**src/rtl/life_gen_scheduler_if.sv**
```systemverilog
// life_gen_scheduler_if: control and status bundle between the frame scheduler
// (master) and its environment: sync counters, run/step control, the
// update-engine handshake and the memory-port grants.
interface life_gen_scheduler_if #(
    parameter int GEN_W = 16
);
    logic [9:0]       hpos;
    logic [9:0]       vpos;
    logic             run;
    logic             step;
    logic             upd_done;
    logic             upd_start;
    logic             upd_grant;
    logic             disp_grant;
    logic             frame_tick;
    logic             gen_tick;
    logic [GEN_W-1:0] gen_count;
    logic             overrun;
    logic [1:0]       dbg_state;
    logic             dbg_late;

    modport master (
        input  hpos, vpos, run, step, upd_done,
        output upd_start, upd_grant, disp_grant, frame_tick, gen_tick,
               gen_count, overrun, dbg_state, dbg_late
    );

    modport slave (
        output hpos, vpos, run, step, upd_done,
        input  upd_start, upd_grant, disp_grant, frame_tick, gen_tick,
               gen_count, overrun, dbg_state, dbg_late
    );
endinterface

```
**src/rtl/life_gen_scheduler.sv**
```systemverilog
// life_gen_scheduler: shares the cell-memory port between the VGA display
// reader and the Game-of-Life update engine. Frames are divided down to a
// generation rate; in the chosen frame's vertical blank the port is handed to
// the update engine (start/done handshake) and then returned to the display.
//
// Handshake: upd_start is a one-cycle pulse issued as the grant is raised;
// the engine answers with a one-cycle upd_done pulse, which is only honoured
// while the update is in flight (UPDATE state). The grant drops the cycle
// after upd_done.
//
// Optional macro LIFE_SCHED_OVERRUN_GUARD_EN: when defined, an update still
// running at the end of vertical blank is aborted and the sticky overrun flag
// is raised. When undefined, the update keeps the port until upd_done and
// overrun reads 0; dbg_late then shows that the update ran past its window.
module life_gen_scheduler #(
    parameter int HTOTAL         = 799,
    parameter int VTOTAL         = 524,
    parameter int VIS_LINES      = 480,
    parameter int FRAMES_PER_GEN = 8,
    parameter int GEN_W          = 16
) (
    input logic                 clk,
    input logic                 reset,
    life_gen_scheduler_if.master bus
);

    localparam logic [1:0] S_IDLE   = 2'd0;
    localparam logic [1:0] S_START  = 2'd1;
    localparam logic [1:0] S_UPDATE = 2'd2;

    localparam logic [7:0] FRAME_LAST = 8'(FRAMES_PER_GEN - 1);
    localparam logic [9:0] H_LAST     = 10'(HTOTAL);
    localparam logic [9:0] V_BLANK    = 10'(VIS_LINES - 1);
    localparam logic [9:0] V_LAST     = 10'(VTOTAL);

    logic [1:0]       state_q, state_d;
    logic [7:0]       frame_cnt_q, frame_cnt_d;
    logic             step_pend_q, step_pend_d;
    logic [GEN_W-1:0] gen_count_q, gen_count_d;
    logic             upd_start_q, upd_start_d;
    logic             grant_q, grant_d;
    logic             disp_q;
    logic             frame_tick_q;
    logic             gen_tick_q, gen_tick_d;
    logic             late_q, late_d;

    logic vb_entry;
    logic vb_exit;
    logic due;
    logic fire;

    assign vb_entry = (bus.hpos == H_LAST) && (bus.vpos == V_BLANK);
    assign vb_exit  = (bus.hpos == H_LAST) && (bus.vpos == V_LAST);
    assign due      = bus.run && (frame_cnt_q == FRAME_LAST);
    // An update is launched only from IDLE at blanking entry.
    assign fire     = (state_q == S_IDLE) && vb_entry && (due || step_pend_q);

`ifdef LIFE_SCHED_OVERRUN_GUARD_EN
    logic overrun_q, overrun_d;
`endif

    // Next-state logic: frame divider, step latch, FSM and generation counter.
    always_comb begin
        state_d     = state_q;
        gen_count_d = gen_count_q;
        gen_tick_d  = 1'b0;
        upd_start_d = fire;
`ifdef LIFE_SCHED_OVERRUN_GUARD_EN
        overrun_d   = overrun_q;
`endif
        frame_cnt_d = frame_cnt_q;
        if (vb_entry) begin
            frame_cnt_d = (frame_cnt_q == FRAME_LAST) ? 8'd0 : frame_cnt_q + 8'd1;
        end

        // A step while paused is remembered until the update it requests starts.
        step_pend_d = (step_pend_q && !fire) || (bus.step && !bus.run);

        case (state_q)
            S_IDLE: begin
                if (fire) begin
                    state_d = S_START;
                end
            end
            S_START: begin
                state_d = S_UPDATE;
            end
            S_UPDATE: begin
                if (bus.upd_done) begin
                    state_d     = S_IDLE;
                    gen_count_d = gen_count_q + GEN_W'(1);
                    gen_tick_d  = 1'b1;
                end
`ifdef LIFE_SCHED_OVERRUN_GUARD_EN
                else if (vb_exit) begin
                    state_d   = S_IDLE;
                    overrun_d = 1'b1;
                end
`endif
            end
            default: begin
                state_d = S_IDLE;
            end
        endcase

        grant_d = (state_d != S_IDLE);
        // Update still holding the port after blanking ended (only reachable
        // when the guard is not built in).
        late_d  = (state_d == S_UPDATE) && (late_q || (vb_exit && !bus.upd_done));
    end

    // State and registered outputs, synchronous active-high reset.
    always_ff @(posedge clk) begin
        if (reset) begin
            state_q      <= S_IDLE;
            frame_cnt_q  <= 8'd0;
            step_pend_q  <= 1'b0;
            gen_count_q  <= '0;
            upd_start_q  <= 1'b0;
            grant_q      <= 1'b0;
            disp_q       <= 1'b1;
            frame_tick_q <= 1'b0;
            gen_tick_q   <= 1'b0;
            late_q       <= 1'b0;
        end else begin
            state_q      <= state_d;
            frame_cnt_q  <= frame_cnt_d;
            step_pend_q  <= step_pend_d;
            gen_count_q  <= gen_count_d;
            upd_start_q  <= upd_start_d;
            grant_q      <= grant_d;
            disp_q       <= !grant_d;
            frame_tick_q <= vb_entry;
            gen_tick_q   <= gen_tick_d;
            late_q       <= late_d;
        end
    end

`ifdef LIFE_SCHED_OVERRUN_GUARD_EN
    // Sticky overrun flag, cleared only by reset.
    always_ff @(posedge clk) begin
        if (reset) begin
            overrun_q <= 1'b0;
        end else begin
            overrun_q <= overrun_d;
        end
    end

    assign bus.overrun = overrun_q;
`else
    assign bus.overrun = 1'b0;
`endif

    assign bus.upd_start  = upd_start_q;
    assign bus.upd_grant  = grant_q;
    assign bus.disp_grant = disp_q;
    assign bus.frame_tick = frame_tick_q;
    assign bus.gen_tick   = gen_tick_q;
    assign bus.gen_count  = gen_count_q;
    assign bus.dbg_state  = state_q;
    assign bus.dbg_late   = late_q;

endmodule

```
**src/flat_wrapper.sv**
```systemverilog
// flat-port wrapper written by rule: the top's interface ports become plain ports
module life_gen_scheduler_flat 
#(
    parameter int HTOTAL         = 799,
    parameter int VTOTAL         = 524,
    parameter int VIS_LINES      = 480,
    parameter int FRAMES_PER_GEN = 8,
    parameter int GEN_W          = 16
)
  (clk, reset, bus_hpos, bus_vpos, bus_run, bus_step, bus_upd_done, bus_upd_start, bus_upd_grant, bus_disp_grant, bus_frame_tick, bus_gen_tick, bus_gen_count, bus_overrun, bus_dbg_state, bus_dbg_late);
  life_gen_scheduler_if #(.GEN_W(GEN_W)) bus_i ();
  input logic clk;
  input logic reset;
  input wire logic [$bits(bus_i.hpos)-1:0] bus_hpos;
  input wire logic [$bits(bus_i.vpos)-1:0] bus_vpos;
  input wire logic [$bits(bus_i.run)-1:0] bus_run;
  input wire logic [$bits(bus_i.step)-1:0] bus_step;
  input wire logic [$bits(bus_i.upd_done)-1:0] bus_upd_done;
  output wire logic [$bits(bus_i.upd_start)-1:0] bus_upd_start;
  output wire logic [$bits(bus_i.upd_grant)-1:0] bus_upd_grant;
  output wire logic [$bits(bus_i.disp_grant)-1:0] bus_disp_grant;
  output wire logic [$bits(bus_i.frame_tick)-1:0] bus_frame_tick;
  output wire logic [$bits(bus_i.gen_tick)-1:0] bus_gen_tick;
  output wire logic [$bits(bus_i.gen_count)-1:0] bus_gen_count;
  output wire logic [$bits(bus_i.overrun)-1:0] bus_overrun;
  output wire logic [$bits(bus_i.dbg_state)-1:0] bus_dbg_state;
  output wire logic [$bits(bus_i.dbg_late)-1:0] bus_dbg_late;
  assign bus_i.hpos = bus_hpos;
  assign bus_i.vpos = bus_vpos;
  assign bus_i.run = bus_run;
  assign bus_i.step = bus_step;
  assign bus_i.upd_done = bus_upd_done;
  assign bus_upd_start = bus_i.upd_start;
  assign bus_upd_grant = bus_i.upd_grant;
  assign bus_disp_grant = bus_i.disp_grant;
  assign bus_frame_tick = bus_i.frame_tick;
  assign bus_gen_tick = bus_i.gen_tick;
  assign bus_gen_count = bus_i.gen_count;
  assign bus_overrun = bus_i.overrun;
  assign bus_dbg_state = bus_i.dbg_state;
  assign bus_dbg_late = bus_i.dbg_late;
  life_gen_scheduler #(.HTOTAL(HTOTAL), .VTOTAL(VTOTAL), .VIS_LINES(VIS_LINES), .FRAMES_PER_GEN(FRAMES_PER_GEN), .GEN_W(GEN_W)) u_core (.clk(clk), .reset(reset), .bus(bus_i));
endmodule
```
**config.mk**
```make
export PLATFORM = ihp-sg13g2
export DESIGN_NAME = life_gen_scheduler_flat
export DESIGN_NICKNAME = d
export VERILOG_FILES = /design/src/rtl/life_gen_scheduler_if.sv /design/src/rtl/life_gen_scheduler.sv /design/src/flat_wrapper.sv
export SDC_FILE = /design/constraint.sdc
export NUM_CORES = 1
export LEC_CHECK = 0
export BUFFER_PORTS_ARGS = -buffer_cell sg13g2_buf_2
export CAP_MARGIN = 20
export CORE_MARGIN = 25
export CORE_UTILIZATION = 47
export CTS_CLUSTER_SIZE = 5
export DETAILED_ROUTE_END_ITERATION = 7
export PLACE_DENSITY = 0.73
export SLEW_MARGIN = 25
export SYNTH_ARGS = -nofsm -noshare
export SYNTH_HDL_FRONTEND = slang
export SYNTH_SLANG_ARGS = --single-unit
```
**constraint.sdc**
```tcl
create_clock -name clk -period 1 [get_ports clk]
set_input_delay 0.15 -clock clk [delete_from_list [all_inputs] [get_ports clk]]
set_output_delay 0.15 -clock clk [all_outputs]
set_load 0.01 [all_outputs]
```
==> metrics.txt, run 1 <==
Crit path largest cell delay=0.19 ns; failing checks=setup timing; Std-Cell Rows=20; Final Util=70.56%; total half-perimeter wirelength after legalization and detailed placement=4779 µm; clock insertion delay at the later pin of the skew report=0.22 ns; area overhead of the layout relative to synthesis=43.98%; number of distinct library cell variants in the gate-level netlist after synthesis=28; FF/Latch Area=1584 µm²; class of the tightest hold or removal check=in2reg; cell types with the largest area share after synthesis=dfrbpq_1 (55%), nor2_1 (6.6%), xor2_1 (6.1%), xnor2_1 (3.5%), nand2_1 (3.0%); Clock Sink Count=32; Least-Margin Pin Slew=0.2184 ns; Mapped Area=2863 µm²; Tcrit/Tclk final=112.3%; Placed Instances=281; top-area cell type share of the netlist area=54.75%; share of post-route cells with drive strength above 1=28.90%; most frequent cell after synthesis=dfrbpq_1; number of search-and-repair iterations in the first detailed-routing pass=4; final net count=321; number of maximum-capacitance constraint violations=0; cells after synthesis=162; via count of the first global-routing pass=1543; run status=finished, violations left; total congestion overflow after global routing=0; antenna viol nets, final=0; number of max-fanout violations in the final report=0; Clock Skew=0.007794 ns; f_max=0.8904 GHz; diode insertion count for antenna repair=0; total of flip-flops plus latches after synthesis=32; count of final hold-check violations=0; arrival time at the worst endpoint=1.22 ns; routed vias=1413; mean number of vias per cell=4.694; post-route DRC violation count=0; Register-to-Register Setup Slack=-0.12 ns; Critical Path Start Type=register; multi-input logic area=1248 µm²; clock period minus worst slack=1.123 ns; worst setup path class=reg2reg; critical path endpoint category=register; required time of the worst setup path=1.09 ns; library cell used as clock root buffer=buf_4; antenna violations before repair=0; Final Max Tran Viols=0; final weighted congestion in routability-driven placement=0.5052; global-route wire length before repair=9216 µm; largest driver fanout on the critical path=6; max_slew headroom=91.29%; Post-CTS Hold Fix Bufs=0; height of the die=128.1 µm; chain of cells forming the critical path=nand4_1 -> nor4_2 -> buf_2 -> nand4_1 -> xor2_1 -> nor2_1; I/O pin total=50; deepest level of the CTS H-tree=3; synthesis warning total=1; initial core utilization=49.01%; TritonCTS clock tree=built; Critical Path Slowest Stage Cell=dfrbpq_2; static leakage=126.8 nW; gr usage total=5.168%; core outline area=5842 µm²; die extent in x=128.1 µm; Clock Pin Slew Worst Setup and Hold Paths=0.04 ns; count of placed standard cells in the final layout, fillers left out=301; drt initial violations=52; area of the die=16400 µm²; proportion of synthesized chip area in sequential cells=54.75%; DRT Wirelength=5879 µm; number of buffers between clock root and the deepest sink=2; list of most frequent post-synthesis cells=dfrbpq_1 (32), nor2_1 (26), nand2_1 (12), xor2_1 (12), nand3_1 (9); Post-synth top flop=dfrbpq_1; clock buffer count from CTS=9; min setup slack post-route=-0.1230 ns; RSZ-0062 raised after global routing=true; filler cell count=294; # Taps=0; Syn Area/Cell=17.67 µm²; Pwr Density=611.1 nW/µm²; Worst IR Drop VDD=4.346 mV; pin count of the biggest net entering global routing=9; most frequent cell on the critical path=nand4_1; total of buffers placed on input and output ports=48; Synth area leader=dfrbpq_1; Final Setup Violations=11; Wirelength per Cell=19.53 µm
## metrics by stage
stage	worst slack, ns	TNS [ns]	total power [mW]	hold WS [ns]	area, µm²
after floorplan	-0.07415	-0.2802	1.780	0.2255	3104
after global placement	-0.1284	-1.594	1.826	0.2938	3832
after detailed placement	-0.1568	-1.932	1.828	0.3011	3832
after CTS	-0.1309	-0.7667	2.539	0.09765	4077
after global routing	-0.2180	-2.062	2.610	0.09462	4122
final	-0.1230	-0.7985	2.519	0.1052	4122
## worst paths after layout
kind	start	endpoint	cells after the start
setup reg to reg	u_core.bus.gen_count[8]$_SDFFE_PP0P_	u_core.bus.gen_count[15]$_SDFFE_PP0P_	6
hold reg to reg	u_core.step_pend_q$_SDFF_PP0_	u_core.step_pend_q$_SDFF_PP0_	2
hold / removal	bus_step	u_core.step_pend_q$_SDFF_PP0_	3
setup / recovery	u_core.bus.gen_count[8]$_SDFFE_PP0P_	u_core.bus.gen_count[15]$_SDFFE_PP0P_	6
## critical path: cells and delay by family (launching register included)
family | cells | cell delay (ns)
flops | 1 | 0.19
xor+xnor | 1 | 0.13
simple gates | 4 | 0.54
buf+inv | 1 | 0.15
## metal layers
| metal | track usage [%] | wire length [µm] |
|---|---|---|
| Metal2 | 14.68 | 3794 |
| Metal3 | 6.936 | 2034 |
| Metal5 | 0 | 0 |
| Metal4 | 0 | 50 |
## logic make-up (layout without fill, tap and decap cells)
logic type,Yosys count,in the layout,share of synthesized area (%)
flops,32,32,54.75
other cells,2,33,0.5070
simple gates,84,84,27.76
xor+xnor,19,19,9.632
mux,1,1,0.6337
compound gates,11,11,3.485
buf+inv,13,121,3.232
## power breakdown
part / internal [mW] / switching [mW] / total [mW]
Clock: 0.407 / 0.301 / 0.709
Combinational: 0.0368 / 0.0459 / 0.0828
Sequential: 1.73 / 0.000758 / 1.73
## area by class of cell
| cell class | count | area share [%] |
|---|---|---|
| timing repair buffer | 99 | 20.29 |
| sequential | 32 | 38.42 |
| inverter | 6 | 0.7923 |
| multi-input combinational | 115 | 30.28 |
| clock buffer | 16 | 4.401 |
| tie | 33 | 5.810 |
## registers in the layout, indices dropped and copies added (netlist names)
signal and count:
u_core.bus.gen_tick 1, u_core.step_pend_q 1, u_core.bus.dbg_state 2, u_core.bus.gen_count 16, u_core.bus.dbg_late 1, u_core.bus.upd_grant 1
u_core.frame_cnt_q 8, u_core.bus.disp_grant 1, u_core.bus.frame_tick 1
## cells in the final DEF, fill, tap and decap left out, types with 2 or more instances in the layout
cell and count:
buf_1 52, buf_2 52, tiehi 32, nor2_1 23, dfrbpq_1 23, xor2_1 12, buf_4 10, nand3_1 9
nand2_1 9, dfrbpq_2 9, nand4_1 8, xnor2_1 7, inv_1 6, nor4_2 6, a21oi_1 6, nor2b_1 5
nand2b_1 5, o21ai_1 4, nor2_2 3, or3_1 3, nand2_2 3, nor3_2 2, nor4_1 2
## timing repair
action                                  4_1_cts  5_1_grt
resized for setup                             7        7
endpoints found under the setup margin       14       19
setup buffers                                 2        2
pin swaps                                     2        6
No activity file was read; power rests on OpenSTA's default activity.
==> run 2, diff against run 1 <==
--- a/config.mk
+++ b/config.mk
@@ -8,10 +8,11 @@
 export BUFFER_PORTS_ARGS = -buffer_cell sg13g2_buf_2
 export CAP_MARGIN = 20
 export CORE_MARGIN = 25
-export CORE_UTILIZATION = 47
+export CORE_UTILIZATION = 48
+export CTS_BUF_LIST = sg13g2_buf_8
 export CTS_CLUSTER_SIZE = 5
 export DETAILED_ROUTE_END_ITERATION = 7
-export PLACE_DENSITY = 0.73
+export PLACE_DENSITY = 0.75
 export SLEW_MARGIN = 25
 export SYNTH_ARGS = -nofsm -noshare
 export SYNTH_HDL_FRONTEND = slang
==> constraint.sdc (replaced) <==
create_clock -name clk -period 1 [get_ports clk]
set_input_delay 0.15 -clock clk [delete_from_list [all_inputs] [get_ports clk]]
set_output_delay 0.15 -clock clk [all_outputs]
set_load 0.05 [all_outputs]
==> metrics.txt, run 2 (synthesis gave the netlist of run 1 again) <==
number of max-fanout violations in the final report=0; sw frac=15.25%; pin count of the biggest net entering global routing=9; drt initial violations=100; largest driver fanout on the critical path=6; antenna violations before repair=0; via count of the first global-routing pass=1503; Pwr Density=674.2 nW/µm²; Post-CTS Hold Fix Bufs=0; failing checks=setup timing; Std-Cell Rows=20; worst setup path class=reg2reg; area overhead of the layout relative to synthesis=50.38%; total congestion overflow after global routing=0; Routed Metal2 length=4048 µm; core outline area=5770 µm²; deepest level of the CTS H-tree=3; number of buffers between clock root and the deepest sink=2; static leakage=118.9 nW; Final Setup Violations=9; initial core utilization=49.62%; Least-Margin Pin Slew=0.2228 ns; arrival time at the worst endpoint=1.14 ns; run status=finished, violations left; clock buffer count from CTS=9; number of maximum-capacitance constraint violations=0; total of buffers placed on input and output ports=48; critical path endpoint category=register; final weighted congestion in routability-driven placement=0.5062; RSZ-0062 raised after global routing=true; f_max=0.9075 GHz; Tcrit/Tclk final=110.2%; post-route DRC violation count=0; final net count=328; clock period minus worst slack=1.102 ns; I/O pin total=50; Switching Power=0.4426 mW; hold path cells=3; gr usage total=5.674%; FF/Latch Area=1589 µm²; count of final hold-check violations=0; TritonCTS clock tree=built; worst-case hold slack=0.1583 ns; Clock Skew=0.004476 ns; Final Max Tran Viols=0; mean number of vias per cell=4.851; required time of the worst setup path=1.04 ns; max_slew headroom=91.11%; die extent in x=127.2 µm; Clock Sink Count=32; leading cell types in the layout, fill and taps excluded=buf_2 (51), buf_1 (51), tiehi (32); min setup slack post-route=-0.1019 ns; Worst Setup Slack post-DPL=-0.1500 ns; combinational share of power=3.5%; number of search-and-repair iterations in the first detailed-routing pass=4; library cell used as clock root buffer=buf_8; diode insertion count for antenna repair=0; Clock Pin Slew Worst Setup and Hold Paths=0.03 ns; clock insertion delay at the later pin of the skew report=0.17 ns; antenna viol nets, final=0; count of cells along the worst register-to-register path=6; class of the tightest hold or removal check=in2reg; max reg flops=16; Wirelength per Cell=21.20 µm; DRT Wirelength=6529 µm; routed vias=1494; global-route wire length before repair=9928 µm; share of post-route cells with drive strength above 1=29.55%; Critical Path Start Type=register; clock network fraction of design power=36.8%; filler cell count=264; area of the die=16190 µm²; Worst IR Drop VDD=5.742 mV; proportion of power drawn by flip-flops and latches=59.7%; cell internal pwr=2.460 mW; wire length on Metal3=2388 µm; total half-perimeter wirelength after legalization and detailed placement=4942 µm; height of the die=127.2 µm; multi-input logic area=1254 µm²; wire length on Metal4=92 µm; # Taps=0
-- run 2: changes by cell type in the layout (fill, tap and decap cells not counted), sizes merged --
| cell | previous run | this run |
|---|---|---|
| inv | 6 | 13 |
-- run 2: cell type report --
class	instances	area share (%)
repair buffers	106	21.83
flip-flops and latches	32	36.92
clock buffers	9	4.930
tie cells	33	5.563
multi-input cells	115	29.12
inverters	6	0.7585
clock inverters	7	0.8850
-- run 2: worst paths after layout --
path	from	to	slack (ns)
setup / recovery	u_core.bus.gen_count[2]$_SDFFE_PP0P_	u_core.bus.gen_count[15]$_SDFFE_PP0P_	-0.10
hold / removal	bus_step	u_core.step_pend_q$_SDFF_PP0_	0.16
setup reg to reg	u_core.bus.gen_count[2]$_SDFFE_PP0P_	u_core.bus.gen_count[15]$_SDFFE_PP0P_	-0.10
hold reg to reg	u_core.step_pend_q$_SDFF_PP0_	u_core.step_pend_q$_SDFF_PP0_	0.31
-- run 2: power by group through the flow --
| stage | clock network (mW) | registers [mW] | logic, mW |
|---|---|---|---|
| finish | 1.07 | 1.73 | 0.100 |
| global route | 1.15 | 1.73 | 0.111 |
| CTS | 1.09 | 1.73 | 0.0851 |
| detailed placement | 0 | 1.75 | 0.0841 |
| global placement | 0 | 1.75 | 0.0828 |
| floorplan | 0 | 1.75 | 0.0355 |
-- run 2: timing repair --
action | 4_1_cts | 5_1_grt
setup endpoints to repair | 12 | 21
setup buffers | 1 | 6
pin swaps | 1 | 13
gates resized for setup | 5 | 13
-- run 2: worst max-delay path, cell delays in order, from the launching register on --
cell,delay (ns)
dfrbpq_2,0.18
nand3_1,0.13
nor4_2,0.22
buf_8,0.13
nand4_1,0.12
xor2_1,0.12
nor2_1,0.06
-- run 2: layer usage --
layer / GRT usage, % / up-vias / share of wire (%)
Metal2: 16.16 / 658 / 62
Metal5: 0 / - / 0
Metal1: - / 820 / -
Metal3: 7.588 / 16 / 37
Metal4: 0 / 0 / 1.4
-- run 2: metrics by stage --
| stage | TNS (ns) | instance area (µm²) | util (%) | power (mW) | instances |
|---|---|---|---|---|---|
| finish | -0.5086 | 4306 | 74.62 | 2.903 | 308 |
| global route | -1.555 | 4306 | 74.62 | 2.994 | 308 |
| CTS | -0.5931 | 4175 | 72.36 | 2.906 | 302 |
| detailed placement | -1.952 | 3879 | 67.23 | 1.832 | 285 |
| global placement | -1.360 | 3879 | 67.23 | 1.831 | 285 |
| floorplan | -1.097 | 3106 | - | 1.783 | 193 |
